File: src/rtl/button_input_debounce.sv
// Four-channel push-button conditioner: 2-flop synchronizer, debounce FSM,
// and one-cycle press/release/long-press event pulses per button.
module button_input_debounce #(
  parameter int unsigned DEBOUNCE_CYCLES = 500000,
  parameter int unsigned LONG_CYCLES     = 50000000,
  parameter int unsigned ACTIVE_LOW      = 1
) (
  input  logic       clk,
  input  logic       rst,
  input  logic [3:0] btn_n,
  output logic [3:0] btn_level,
  output logic [3:0] btn_press,
  output logic [3:0] btn_release,
  output logic [3:0] btn_long
);

  localparam int unsigned DW = $clog2(DEBOUNCE_CYCLES + 1);
  localparam int unsigned HW = $clog2(LONG_CYCLES + 1);

  typedef enum logic [1:0] {
    UP       = 2'd0,
    DEB_DOWN = 2'd1,
    DOWN     = 2'd2,
    DEB_UP   = 2'd3
  } state_e;

  logic [3:0]    sync1_q, sync2_q, sync1_d;
  state_e        state_q [4];
  state_e        state_d [4];
  logic [DW-1:0] deb_q   [4];
  logic [DW-1:0] deb_d   [4];
  logic [HW-1:0] hold_q  [4];
  logic [HW-1:0] hold_d  [4];
  logic [3:0]    press_q, press_d;
  logic [3:0]    release_q, release_d;
  logic [3:0]    long_q, long_d;
  logic [3:0]    level;

  assign sync1_d = (ACTIVE_LOW != 0) ? ~btn_n : btn_n;

  // The accepted level is implied by the state: pressed in DOWN and DEB_UP.
  always_comb begin
    level = '0;
    for (int unsigned i = 0; i < 4; i++) begin
      level[i] = (state_q[i] == DOWN) || (state_q[i] == DEB_UP);
    end
  end

  always_comb begin
    press_d   = '0;
    release_d = '0;
    long_d    = '0;
    for (int unsigned i = 0; i < 4; i++) begin
      state_d[i] = state_q[i];
      deb_d[i]   = '0;
      hold_d[i]  = hold_q[i];

      if (sync2_q[i] == level[i]) begin
        state_d[i] = level[i] ? DOWN : UP;
      end else if (deb_q[i] == DW'(DEBOUNCE_CYCLES - 1)) begin
        state_d[i]   = level[i] ? UP : DOWN;
        press_d[i]   = ~level[i];
        release_d[i] = level[i];
      end else begin
        deb_d[i]   = deb_q[i] + 1'b1;
        state_d[i] = level[i] ? DEB_UP : DEB_DOWN;
      end

      if (!level[i]) begin
        hold_d[i] = '0;
      end else if (hold_q[i] != HW'(LONG_CYCLES)) begin
        hold_d[i] = hold_q[i] + 1'b1;
      end
      long_d[i] = level[i] && (hold_q[i] != HW'(LONG_CYCLES)) &&
                  (hold_d[i] == HW'(LONG_CYCLES));
    end
  end

  always_ff @(posedge clk or posedge rst) begin
    if (rst) begin
      sync1_q   <= '0;
      sync2_q   <= '0;
      press_q   <= '0;
      release_q <= '0;
      long_q    <= '0;
      for (int unsigned i = 0; i < 4; i++) begin
        state_q[i] <= UP;
        deb_q[i]   <= '0;
        hold_q[i]  <= '0;
      end
    end else begin
      sync1_q   <= sync1_d;
      sync2_q   <= sync1_q;
      press_q   <= press_d;
      release_q <= release_d;
      long_q    <= long_d;
      for (int unsigned i = 0; i < 4; i++) begin
        state_q[i] <= state_d[i];
        deb_q[i]   <= deb_d[i];
        hold_q[i]  <= hold_d[i];
      end
    end
  end

  assign btn_level   = level;
  assign btn_press   = press_q;
  assign btn_release = release_q;
  assign btn_long    = long_q;

endmodule

File: config.mk
export PLATFORM = ihp-sg13g2
export DESIGN_NAME = button_input_debounce
export DESIGN_NICKNAME = d
export VERILOG_FILES = /design/src/rtl/button_input_debounce.sv
export SDC_FILE = /design/constraint.sdc
export NUM_CORES = 1
export LEC_CHECK = 0
export BUFFER_PORTS_ARGS = -buffer_cell sg13g2_buf_2
export CORE_MARGIN = 35
export CORE_UTILIZATION = 35
export CTS_CLUSTER_SIZE = 5
export DETAILED_ROUTE_END_ITERATION = 6
export PLACE_DENSITY = 0.49
export RECOVER_POWER = 100
export SYNTH_ARGS = -nofsm -noshare
export SYNTH_HDL_FRONTEND = slang
export SYNTH_SLANG_ARGS = --single-unit
File: constraint.sdc
create_clock -name clk -period 7.37 [get_ports clk]
set_input_delay 1.474 -clock clk [delete_from_list [all_inputs] [get_ports clk]]
set_output_delay 1.474 -clock clk [all_outputs]
set_load 0.005 [all_outputs]
File: ihp-sg13g2_excerpts/config.mk
# Some lines of ihp-sg13g2/config.mk
# A value set with ?= is a default, which the design's own settings replace.
export DONT_USE_CELLS += \
sg13g2_lgcp_1 \
sg13g2_sighold \
sg13g2_slgcp_1 \
sg13g2_dfrbp_2
export CORE_MARGIN ?= 17.5
export PLACE_DENSITY ?= 0.65
export MIN_ROUTING_LAYER    ?= Metal2
export MAX_ROUTING_LAYER    ?= Metal5
File: ihp-sg13g2_excerpts/tech.lef
# Some lines of ihp-sg13g2/lef/sg13g2_tech.lef
LAYER Metal1
  TYPE ROUTING ;
  DIRECTION HORIZONTAL ;
  PITCH 0.42 ;
  WIDTH 0.16 ;
END Metal1
LAYER Metal2
  TYPE ROUTING ;
  DIRECTION VERTICAL ;
  PITCH 0.48 ;
  WIDTH 0.20 ;
END Metal2
LAYER Metal3
  TYPE ROUTING ;
  DIRECTION HORIZONTAL ;
  PITCH 0.42 ;
  WIDTH 0.20 ;
END Metal3
LAYER Metal4
  TYPE ROUTING ;
  DIRECTION VERTICAL ;
  PITCH 0.48 ;
  WIDTH 0.20 ;
END Metal4
LAYER Metal5
  TYPE ROUTING ;
  DIRECTION HORIZONTAL ;
  PITCH 0.42 ;
  WIDTH 0.20 ;
END Metal5
# Some lines of ihp-sg13g2/lef/sg13g2_stdcell.lef
SITE CoreSite
  CLASS CORE ;
  SIZE 0.48 BY 3.78 ;
END CoreSite
File: ihp-sg13g2_excerpts/setRC.tcl
# Some lines of ihp-sg13g2/setRC.tcl
# Resistance in kohm and capacitance in pF, per um of wire. Final timing uses extracted values instead.
set_layer_rc -layer Metal2 -resistance 2.53519E-03 -capacitance 1.69121E-04
set_layer_rc -layer Metal3 -resistance 1.54329E-03 -capacitance 1.82832E-04
set_layer_rc -layer Metal4 -resistance 6.31424E-04 -capacitance 1.66454E-04
set_layer_rc -layer Metal5 -resistance 6.84051E-04 -capacitance 8.57431E-05
set_wire_rc -signal -resistance 2.07259E-03 -capacitance 1.73072E-04
set_wire_rc -clock -resistance 2.48603E-03 -capacitance 1.44812E-04
File: ihp-sg13g2_excerpts/cells.lib
/* Excerpt of the cell library that the flow read, with its values unchanged. Cells: for some kinds
   of gate, the type with the most total area after synthesis (run 1). Some cells of the worst setup
   path after synthesis (run 1) are included. Delay tables are given for some arcs of that path, cut
   to the rows and columns near its slews and loads. Further tables are examples, with their first
   few index points only. Everything else is left out. */
/* ihp-sg13g2/lib/sg13g2_stdcell_typ_1p20V_25C.lib */
library (sg13g2_stdcell_typ_1p20V_25C) {
  delay_model : table_lookup;
  capacitive_load_unit (1,pf);
  leakage_power_unit : "1pW";
  time_unit : "1ns";
  voltage_unit : "1V";
  nom_temperature : 25;
  nom_voltage : 1.2;
  operating_conditions (sg13g2_stdcell_typ_1p20V_25C) {
    process : 1;
    temperature : 25;
    voltage : 1.2;
  }
  lu_table_template (TIMING_DELAY_7x7ds1) {
    variable_1 : input_net_transition;
    variable_2 : total_output_net_capacitance;
  }
  power_lut_template (passive_POWER_7x1ds1) {
    variable_1 : input_transition_time;
  }
  cell (sg13g2_dfrbpq_1) {
    area : 48.9888;
    cell_leakage_power : 510.516;
    pin (Q) {
      direction : "output";
      function : "IQ";
      timing () {
        related_pin : "CLK";
        timing_sense : non_unate;
        timing_type : rising_edge;
        cell_rise (TIMING_DELAY_7x7ds1) {
          index_1 ("0.0186, 0.0966");
          index_2 ("0.001, 0.0234");
          values ( \
            "0.156312, 0.221556", \
            "0.193883, 0.259702" \
          );
        }
      }
    }
    pin (CLK) {
      direction : "input";
      capacitance : 0.00276968;
      internal_power () {
        rise_power (passive_POWER_7x1ds1) {
          index_1 ("0.0186, 0.0966, 0.174");
          values ( \
            "0.0110468, 0.0106605, 0.0106869" \
          );
        }
      }
    }
    pin (D) {
      direction : "input";
      capacitance : 0.00141962;
    }
    pin (RESET_B) {
      direction : "input";
      capacitance : 0.00508666;
    }
    ff (IQ,IQN) {
      clear : "RESET_B'";
      clocked_on : "CLK";
      next_state : "D";
    }
  }
  cell (sg13g2_nand3_1) {
    area : 9.072;
    cell_leakage_power : 87.1848;
    pin (Y) {
      direction : "output";
      function : "!(A*B*C)";
    }
    pin (A) {
      direction : "input";
      capacitance : 0.00287977;
    }
    pin (B) {
      direction : "input";
      capacitance : 0.00300949;
    }
    pin (C) {
      direction : "input";
      capacitance : 0.00297917;
    }
  }
  cell (sg13g2_nor2_1) {
    area : 7.2576;
    cell_leakage_power : 82.9235;
    pin (Y) {
      direction : "output";
      function : "!(A+B)";
    }
    pin (A) {
      direction : "input";
      capacitance : 0.00304068;
    }
    pin (B) {
      direction : "input";
      capacitance : 0.00291906;
    }
  }
  cell (sg13g2_xnor2_1) {
    area : 14.5152;
    cell_leakage_power : 194.767;
    pin (Y) {
      direction : "output";
      function : "!(A^B)";
    }
    pin (A) {
      direction : "input";
      capacitance : 0.00562179;
    }
    pin (B) {
      direction : "input";
      capacitance : 0.00508831;
    }
  }
}
Cells and area after synthesis (run 1), for the excerpt's cell types.
Instances and area: dfrbpq_1 (count 204, total area 9993.7 um^2); nor2_1 (count 198, total area 1437.0 um^2); xnor2_1 (count 95, total area 1378.9 um^2); nand3_1 (count 60, total area 544.3 um^2); types not in the excerpt (27) (count 485, total area 5007.7 um^2); total (count 1042, total area 18361.7 um^2).

Cell delays on the worst setup path before layout (run 1). Ideal clock, no wire load.

Kind: register -> output. Launch clock arrival: 0.0000 ns.

Arcs: dfrbpq_1 (timing arc CLK -> Q, transitions rise -> rise, slew at the input 0.0000 ns, load 0.0089 pF, cell delay 0.1702 ns, output arrival 0.1702 ns).

Arrival time: 0.1702 ns. Required time: 5.8960 ns. Slack: 5.7258 ns.

==> metrics.txt, run 1 <==
status completed; crit-path max cell delay roughly 0.25 ns; clock skew 0.0126 ns; crit-path cells buf_2, inv_1, buf_1, buf_1, buf_1, buf_1, buf_1, buf_1; initial antenna violation count 0; Synth Register Bits between 200 and 250; dominant cells by area after synthesis dfrbpq_1 (54%), nor2_1 (7.8%), xnor2_1 (7.5%); Seq pwr share 50.9%; Vias/cell slightly above 6; Initial DRC Count 193; Final Slew Violations 0; diode count 0; post-synthesis sequential area ratio approximately 54%; WP data arrival 3.00 ns; first-pass GRT wire length 43800 um; drt pass-1 iters 4; Worst Path Max Fanout 8; CTS resizes 0; slew at the pin closest to its max-slew limit 0.676 ns; Final Hold Fails 0; core area 0.0511 sq mm; largest delay contributor family on the critical path buffers and inverters; CTS Buf Count 50; sum of negative setup slack 0 ns; Core Rows 59; Clock Tree Buf Depth 3; Leak 2010 nW; Final GP Congestion 0.460; grt total ovfl 0; Comb pwr share less than 1%; CTS tree done; Area Growth Syn to Fin 12.1%; worst path required time 7.50 ns; worst skew pair latency 0.32 ns; Yosys top cell area share 54.4%; Most common cell on crit path buf_1; Clk pwr share 48.2%; via count 6758; Hold Buf Count CTS 0; nets approximately 1100; area leader, netlist dfrbpq_1; most common cell after layout, fill and taps aside dfrbpq_1; switching power share of the total 14.3%; Power Internal 0.00254 W; port buffer count 21; sw power 0.000426 W; Peak Freq 348 MHz; Die ar. 0.0894 sq mm; residual DRC count 0; count of cell types in the netlist 31; max-fanout violation count 0; H-tree Lvls 3; Ports 22; CP Launch Type input pin; crit share post-route between 30% and 40%; largest net degree at the start of global routing 9; CP Buf/Inv Count 8; share of layout cells above drive strength 1 5.50%; CTS clk-pin slew, worst paths 0.02 ns; slowest library cell on the worst path buf_1; Core Util, Final 40.3%; most frequent cells in the layout dfrbpq_1 (204), nor2_1 (198), xnor2_1 (95); Crit Path Category in -> async; setup violators final 0; Sink Count 204; Tot GR Track Use 3.91%; die width between 200 and 300 um; Tapcells 0; post-CTS setup buffer count 0; min Tclk post-route 2.87 ns; Initial Utilization 36.0%; post-DP HPWL around 19000 um; die height 299 um; Netlist Area Pre-Place 0.0184 sq mm; WL final 26400 um; Mean Syn Cell Area 17.6 sq um; Syn Nets between 1000 and 1500; RSZ-0062 raised after global routing no; hold crit path type reg -> reg; number of global-route vias before repair 7270; endpoint class of the critical path async pin; Synth warnings 1; Cell Pwr Density 144 mW/mm^2; antenna viol nets, final 0; Max Cap Viol 0; routed len/inst 23.8 um; Max transition margin 73.1%; Cells after Synth 1042; worst vdd ir 1640 uV; Root Driver buf_8
## final timing paths
check                           start      endpoint  slack [ns]  cells past startpoint
setup / recovery                  rst    hold_q[21]        4.50                      8
hold reg to reg            sync1_q[0]    sync2_q[0]        0.19                      0
hold / removal             sync1_q[0]    sync2_q[0]        0.19                      0
min in group asynchronous         rst    hold_q[75]        1.55                      2
setup reg to reg           hold_q[78]   btn_long[0]        5.32                      6
max in group clk           state_q[3]  btn_level[2]        5.18                      1
## Yosys cell counts (all sizes together)
master  number
a21o         1
a21oi        5
a22oi        2
and2        31
and3         6
and4        17
buf         66
dfrbpq     204
inv         49
mux2         5
nand2       65
nand2b      13
nand3       60
nand3b       2
nand4       50
nor2       198
nor2b        5
nor3        30
nor4        41
o21ai        9
or2          7
or3          2
or4          1
xnor2       95
xor2        78
## metrics by stage
stage	hold WS (ns)	total power, W	cells	area [sq um]	setup WS, ns
after floorplan	0.184	0.00155	1042	18400	2.23
after CTS	0.186	0.00299	1110	20700	4.43
final	0.189	0.00297	1110	20600	4.50
after global routing	0.187	0.00304	1110	20600	4.30
after detailed placement	0.184	0.00155	1052	18300	4.12
after global placement	0.184	0.00155	1052	18300	4.13
## registers in the layout, indices dropped and copies added (netlist names)
signal / flops
sync2_q: 4
deb_q: 76
btn_press: 4
sync1_q: 4
btn_long: 4
hold_q: 104
btn_release: 4
state_q: 4
## power by group through the flow
| stage | clock network (W) | logic, W | registers (W) |
|---|---|---|---|
| floorplan | 0 | 0.0000184 | 0.00153 |
| global placement | 0 | 0.0000288 | 0.00152 |
| detailed placement | 0 | 0.0000287 | 0.00152 |
| CTS | 0.00145 | 0.0000290 | 0.00151 |
| global route | 0.00150 | 0.0000317 | 0.00151 |
| finish | 0.00143 | 0.0000276 | 0.00151 |
## layer usage
layer / vias up / wire [um] / global-route usage, %
Metal5: - / 5 / 0
Metal4: 3 / 240 / 0
Metal3: 40 / 11800 / 6.55
Metal2: 2980 / 14400 / 9.34
Metal1: 3735 / - / -
## area by class of cell
type	count	area, sq um
Sequential cell	204	9990
Multi-Input combinational cell	723	7380
Fill cell	3105	30500
Clock inverter	1	5.44
Inverter	49	267
Timing Repair Buffer	76	559
Clock buffer	57	2390
## cell families (layout without fill, tap and decap cells)
| logic type | Yosys count | count (layout) | share of synthesized area (%) |
|---|---|---|---|
| AND/OR/NAND/NOR | 528 | 528 | 25.5 |
| flip-flops | 204 | 204 | 54.4 |
| XOR/XNOR | 173 | 173 | 13.7 |
| buffers and inverters | 115 | 183 | 5.03 |
| AO/OA/AOI/OAI | 17 | 17 | 0.879 |
| multiplexers | 5 | 5 | 0.494 |
Power figures use the tool's default switching activity.
==> run 2: changes to the inputs <==
==> constraint.sdc (replaced) <==
create_clock -name clk -period 2.65 [get_ports clk]
set_input_delay 0.53 -clock clk [delete_from_list [all_inputs] [get_ports clk]]
set_output_delay 0.53 -clock clk [all_outputs]
set_load 0.005 [all_outputs]
==> run 2 against run 1 <==
Effect of this change:
- clock-buffer cell count stayed put
- die area stayed put
- sequential share of layout area hardly changed
- clock skew is 0.0022 ns lower
- utilization hardly changed
- via count is 1.5% higher
- final cell count is 0.18% higher
- worst hold slack worse by 0.0039 ns
- register-to-register slack worse by 4.5 ns
- critical path depth is 2 lower
- wire length is 0.82% higher
- sequential cell count stayed put
- highest routed layer is now Metal4
==> metrics.txt, run 2 (synthesis gave the netlist of run 1 again) <==
setup violators final 0; Leak 2010 nW; hold crit path type reg -> reg; top flop regs hold_q (104), deb_q (76); r2r setup slk about 0.8 ns; die width 299 um; Largest Register hold_q; first-pass GRT wire length 44400 um; RSZ-0062 raised after global routing no; CP Launch Type flip-flop; Cell Pwr Density 401 mW/mm^2; port buffer count 21; r2r startpoint hold_q[81]; worst vdd ir ~7400 uV; Clock Tree Buf Depth 3; Peak Freq 537 MHz; Reg-to-Reg End btn_long[0]; routed len/inst 23.9 um; total power 0.00826 W; share of layout cells above drive strength 1 5.49%; most common cell after layout, fill and taps aside dfrbpq_1; Vias/cell slightly above 6; via count 6859; Ports 22; Hold Startpoint sync1_q[2]; max FFs per register 104; Final Slew Violations 0; crit share post-route 70.2%; Core Rows 59; CTS tree done; Area Growth Syn to Fin 12.2%; CTS clk-pin slew, worst paths 0.02 ns; Worst Path Max Fanout 7; nets ~1100; Tot GR Track Use 3.95%; grt total ovfl 0; Initial DRC Count roughly 220; Final Non-Filler Cells between 1000 and 1500; status completed; Placed Cells 1054; Sink Count 204; Root Driver buf_8; initial antenna violation count 0; largest net degree at the start of global routing 9; Max Cap Viol 0; Reg2Reg Depth 6; hold path depth 0; Hold EP sync2_q[2]; WHS 0.185 ns; Max transition margin 75.0%; residual DRC count 0; WL final between 20000 and 30000 um; Crit Path Category reg -> reg; Fillers approximately 3100; Hold Buf Count CTS 0; diode count 0; CTS Buf Count 50; max-fanout violation count 0; multi-input logic area roughly 0.0074 sq mm; Tapcells 0; antenna viol nets, final 0; Initial Utilization 36.0%; CTS resizes 0; worst skew pair latency 0.31 ns; drt pass-1 iters 4; number of global-route vias before repair between 7000 and 8000; post-CTS setup buffer count 0; Final GP Congestion 0.457; core area 0.0511 sq mm; sum of negative setup slack 0 ns; Die ar. between 0.08 and 0.09 sq mm; Seq. cell area 0.00999 sq mm; slew at the pin closest to its max-slew limit 0.627 ns; clock skew a little over 0.01 ns; Final Hold Fails 0; endpoint class of the critical path flip-flop; die height roughly 300 um; post-DP HPWL ~19000 um; WP data arrival ~2.0 ns; most frequent cells in the layout dfrbpq_1 (204), nor2_1 (198), xnor2_1 (95); worst path required time 2.81 ns; min Tclk post-route 1.86 ns; H-tree Lvls 3
## run 2: through the flow
stage / util (%) / setup slack, ns / area (sq um)
after floorplan: - / 0.157 / 18400
after global placement: 35.9 / 1.01 / 18300
after detailed placement: 35.9 / 0.931 / 18300
after CTS: 40.6 / 0.940 / 20700
after global routing: 40.4 / 0.603 / 20600
final: 40.4 / 0.789 / 20600
## run 2: worst max path at each step
| stage | startpoint | endpoint | cells past startpoint |
|---|---|---|---|
| global route | hold_q[52] | btn_long[1] | 7 |
| detailed placement | hold_q[52] | btn_long[1] | 7 |
| CTS | hold_q[52] | btn_long[1] | 7 |
| global placement | hold_q[52] | btn_long[1] | 7 |
| finish | hold_q[81] | btn_long[0] | 6 |
| floorplan | rst | btn_long[0] | 1 |
## run 2: cell type report
| class | count | share of cell area, % |
|---|---|---|
| Timing Repair Buffer | 78 | 2.78 |
| Clock buffer | 57 | 11.6 |
| Multi-Input combinational cell | 723 | 35.8 |
| Inverter | 49 | 1.29 |
| Clock inverter | 1 | 0.0264 |
| Sequential cell | 204 | 48.5 |
## run 2: report_power, final
group,switching (W),internal [W]
Clock,0.00112,0.00286
Combinational,0.0000585,0.0000203
Sequential,0.0000114,0.00419
Total,0.00119,0.00707
## run 2: layer usage
layer / routed length, um / vias to the layer above / track usage [%]
Metal4: 215 / 0 / 0
Metal3: 12200 / 42 / 6.89
Metal2: 14200 / 3073 / 9.10
Metal1: - / 3744 / -
Metal5: 0 / - / 0
## run 2: critical path: stages, from the launching register on
cell and delay [ns]:
dfrbpq_1 0.23, nand4_1 0.31, nor4_1 0.60, nand4_1 0.23
xnor2_1 0.13, nand2b_1 0.10, nor4_1 0.13
==> run 3: changes to the inputs <==
--- a/config.mk
+++ b/config.mk
@@ -5,12 +5,13 @@
 export SDC_FILE = /design/constraint.sdc
 export NUM_CORES = 1
 export LEC_CHECK = 0
+export ABC_AREA = 1
 export BUFFER_PORTS_ARGS = -buffer_cell sg13g2_buf_2
 export CORE_MARGIN = 35
 export CORE_UTILIZATION = 35
 export CTS_CLUSTER_SIZE = 5
 export DETAILED_ROUTE_END_ITERATION = 6
-export PLACE_DENSITY = 0.49
+export PLACE_DENSITY = 0.51
 export RECOVER_POWER = 100
 export SYNTH_ARGS = -nofsm -noshare
 export SYNTH_HDL_FRONTEND = slang
==> constraint.sdc (replaced) <==
create_clock -name clk -period 1.7 [get_ports clk]
set_input_delay 0.34 -clock clk [delete_from_list [all_inputs] [get_ports clk]]
set_output_delay 0.34 -clock clk [all_outputs]
set_load 0.005 [all_outputs]
==> run 3 against run 2 <==
Effect of this change:
- the run now ends with negative setup slack unresolved
- largest power group unchanged
- synthesized cell count increased by 10%
- critical path type unchanged
- final cell count increased by 41%
- sequential share of layout area decreased by 5.2 points
- setup slack got worse by 0.92 ns
- utilization increased by 6.6 points
- critical path depth increased by 11
- worst hold slack got worse by 0.055 ns
- fmax increased by 1.6%
- highest routed layer unchanged
==> metrics.txt, run 3 <==
Final Non-Filler Cells approximately 1600; routed len/inst 18.7 um; post-DP HPWL 20500 um; Max Cap Viol 0; CTS Buf Count 50; residual DRC count 0; Ports 22; Clock Tree Buf Depth 3; Synth warnings 1; Core Rows 58; CTS tree done; worst vdd ir 11800 uV; CP Launch Type flip-flop; simple-gate share of the synthesized area 33.9%; drt pass-1 iters 4; Metal3 Usage GRT under 10%; Cells after Synth about 1100; clock skew 0.00924 ns; Initial DRC Count about 280; max FFs per register 104; die width ~300 um; Leak 1740 nW; hold path depth 2; Cell Pwr Density 562 mW/mm^2; Die ar. between 0.08 and 0.09 sq mm; Yosys top cell area share 56.6%; Synth Register Bits 204; Placed Cells between 1000 and 1500; Peak Freq 546 MHz; H-tree Lvls 3; Area Growth Syn to Fin 31.0%; Hold EP sync1_q[1]; most frequent cells in the layout buf_1 (357), dfrbpq_1 (188), nor2_1 (173); WL final roughly 30000 um; most common cell after layout, fill and taps aside buf_1; CTS clk-pin slew, worst paths 0.02 ns; Tapcells 0; Reg2Reg Depth 17; initial antenna violation count 0; port buffer count 21; Crit Path Category reg -> reg; count of cell types in the netlist 29; compound-gate portion of the synthesized area between 1.5 and 2%; nets 1551; Hold Startpoint btn_n[1]; antenna viol nets, final 0; Placement Setup Slack -0.127 ns; Final GP Congestion 0.479; GRT Metal2 Usage 10.1%; via count roughly 8300; Mean Syn Cell Area around 15 sq um; worst skew pair latency 0.32 ns; Hold Buf Count CTS 0; most numerous cell in the Yosys netlist dfrbpq_1; slack of the critical path -0.131 ns; post-synthesis sequential area ratio 56.6%; Worst Path Max Fanout 4; r2r setup slk -0.13 ns; grt total ovfl 0; Largest Register hold_q; status finished with violations; Metal4 Use GR less than 1%; Netlist Area Pre-Place approximately 0.018 sq mm; WP data arrival a little over 2 ns; crit share post-route 108%; Core Util, Final 47.0%; largest net degree at the start of global routing 9; RSZ-0062 raised after global routing yes; largest family of logic cells by synthesized area simple AND/OR/NAND/NOR gates; core area 0.0493 sq mm; Final Slew Violations 0; worst path required time 1.89 ns; Vias/cell between 5 and 6; global route hottest layer Metal2; Sink Count 204; hold crit path type in -> reg; number of global-route vias before repair 8652; failing checks negative setup slack; area leader, netlist dfrbpq_1; Synth top cells by count dfrbpq_1 (204), nor2_1 (192), inv_1 (177); endpoint class of the critical path flip-flop; Syn Nets approximately 1200; slew at the pin closest to its max-slew limit 0.283 ns; setup violators final 23; Initial Utilization between 30% and 40%; r2r startpoint hold_q[52]; Tot GR Track Use ~4.4%; min Tclk post-route 1.83 ns; Max transition margin between 80% and 90%; Root Driver buf_8; mux contribution to synthesized area 0%; dominant cells by area after synthesis dfrbpq_1 (57%), nor2_1 (7.9%), nor3_1 (6.8%); ys flop type dfrbpq_1; xor/xnor cell area share of the yosys netlist 1.23%; Final Hold Fails 0; share of layout cells above drive strength 1 16.9%; die height 295 um; top flop regs hold_q (104), deb_q (76); first-pass GRT wire length 48100 um; max-fanout violation count 0; diode count 0; Reg-to-Reg End btn_long[1]
==> run 3: cell types whose count changed after synthesis, sizes merged, moves of 35 or more <==
cell	delta
buf	-44
xnor2	-84
nor2b	+35
nor3	+110
xor2	-74
nand2	+94
inv	+129
==> run 3: worst max-delay path by stage <==
stage                from           to  slack, ns  cells past startpoint
5_1_grt         hold_q[2]  btn_long[3]      -0.35                     13
3_3_place_gp    hold_q[1]  btn_long[3]      -0.12                     16
3_5_place_dp    hold_q[1]  btn_long[3]      -0.13                     13
6_report       hold_q[52]  btn_long[1]      -0.13                     17
2_1_floorplan  hold_q[52]  btn_long[1]      -0.11                     16
4_1_cts         hold_q[2]  btn_long[3]      -0.13                     13
==> run 3: worst max-delay path, cell delays in order (launching register included) <==
cell and delay, ns:
dfrbpq_2 0.18, nand2_1 0.08, nor3_2 0.10, nand3_1 0.13, nor2_2 0.10, nand2_2 0.07
nor2b_2 0.06, nand4_1 0.08, buf_2 0.11, nor2b_2 0.08, nand2_2 0.07, nor2b_2 0.07
nand2_2 0.08, nor2_2 0.10, nand3_1 0.12, xnor2_1 0.12, nand2_2 0.07, nor3_2 0.09
==> run 3: final cells by class <==
class / instances / area (sq um)
clock inverter: 1 / 5.44
fill: 2981 / 26100
clock buffer: 69 / 2480
multi-input combinational: 742 / 6870
sequential: 204 / 10000
inverter: 178 / 1010
timing repair buffer: 369 / 2760
==> run 3: report_power, final <==
| group | internal, W | switching [W] |
|---|---|---|
| logic | 0.0000323 | 0.0000969 |
| clock network | 0.00453 | 0.00179 |
| registers | 0.00653 | 0.00000994 |
==> run 3: what timing repair did <==
action                     in CTS  in global routing
resized for setup              23                111
setup buffers                  37                 57
pin swaps                      27                 60
hold endpoints to repair        0                  0
setup endpoints to repair      15                 57
==> run 3: per-layer routing <==
layer | vias to the layer above | wire length (um)
Metal1 | 4653 | -
Metal2 | 3582 | 15900
Metal3 | 55 | 13100
Metal4 | 0 | 183
Metal5 | - | 0
==> run 3: cells by family after synthesis <==
kind of cell    count (synthesis)
simple gates                  694
xor+xnor                       15
flops                         204
compound gates                 33
buf+inv                       200
==> run 3: per-stage QoR <==
step	power [W]	setup TNS, ns	cell area (sq um)	hold slack, ns
after detailed placement	0.00672	-0.568	19700	0.184
after global placement	0.00672	-0.428	19700	0.184
after global routing	0.0133	-9.34	23100	0.0879
after floorplan	0.00666	-0.312	17700	0.184
final	0.0130	-1.68	23100	0.130
after CTS	0.0131	-0.458	22500	0.0926
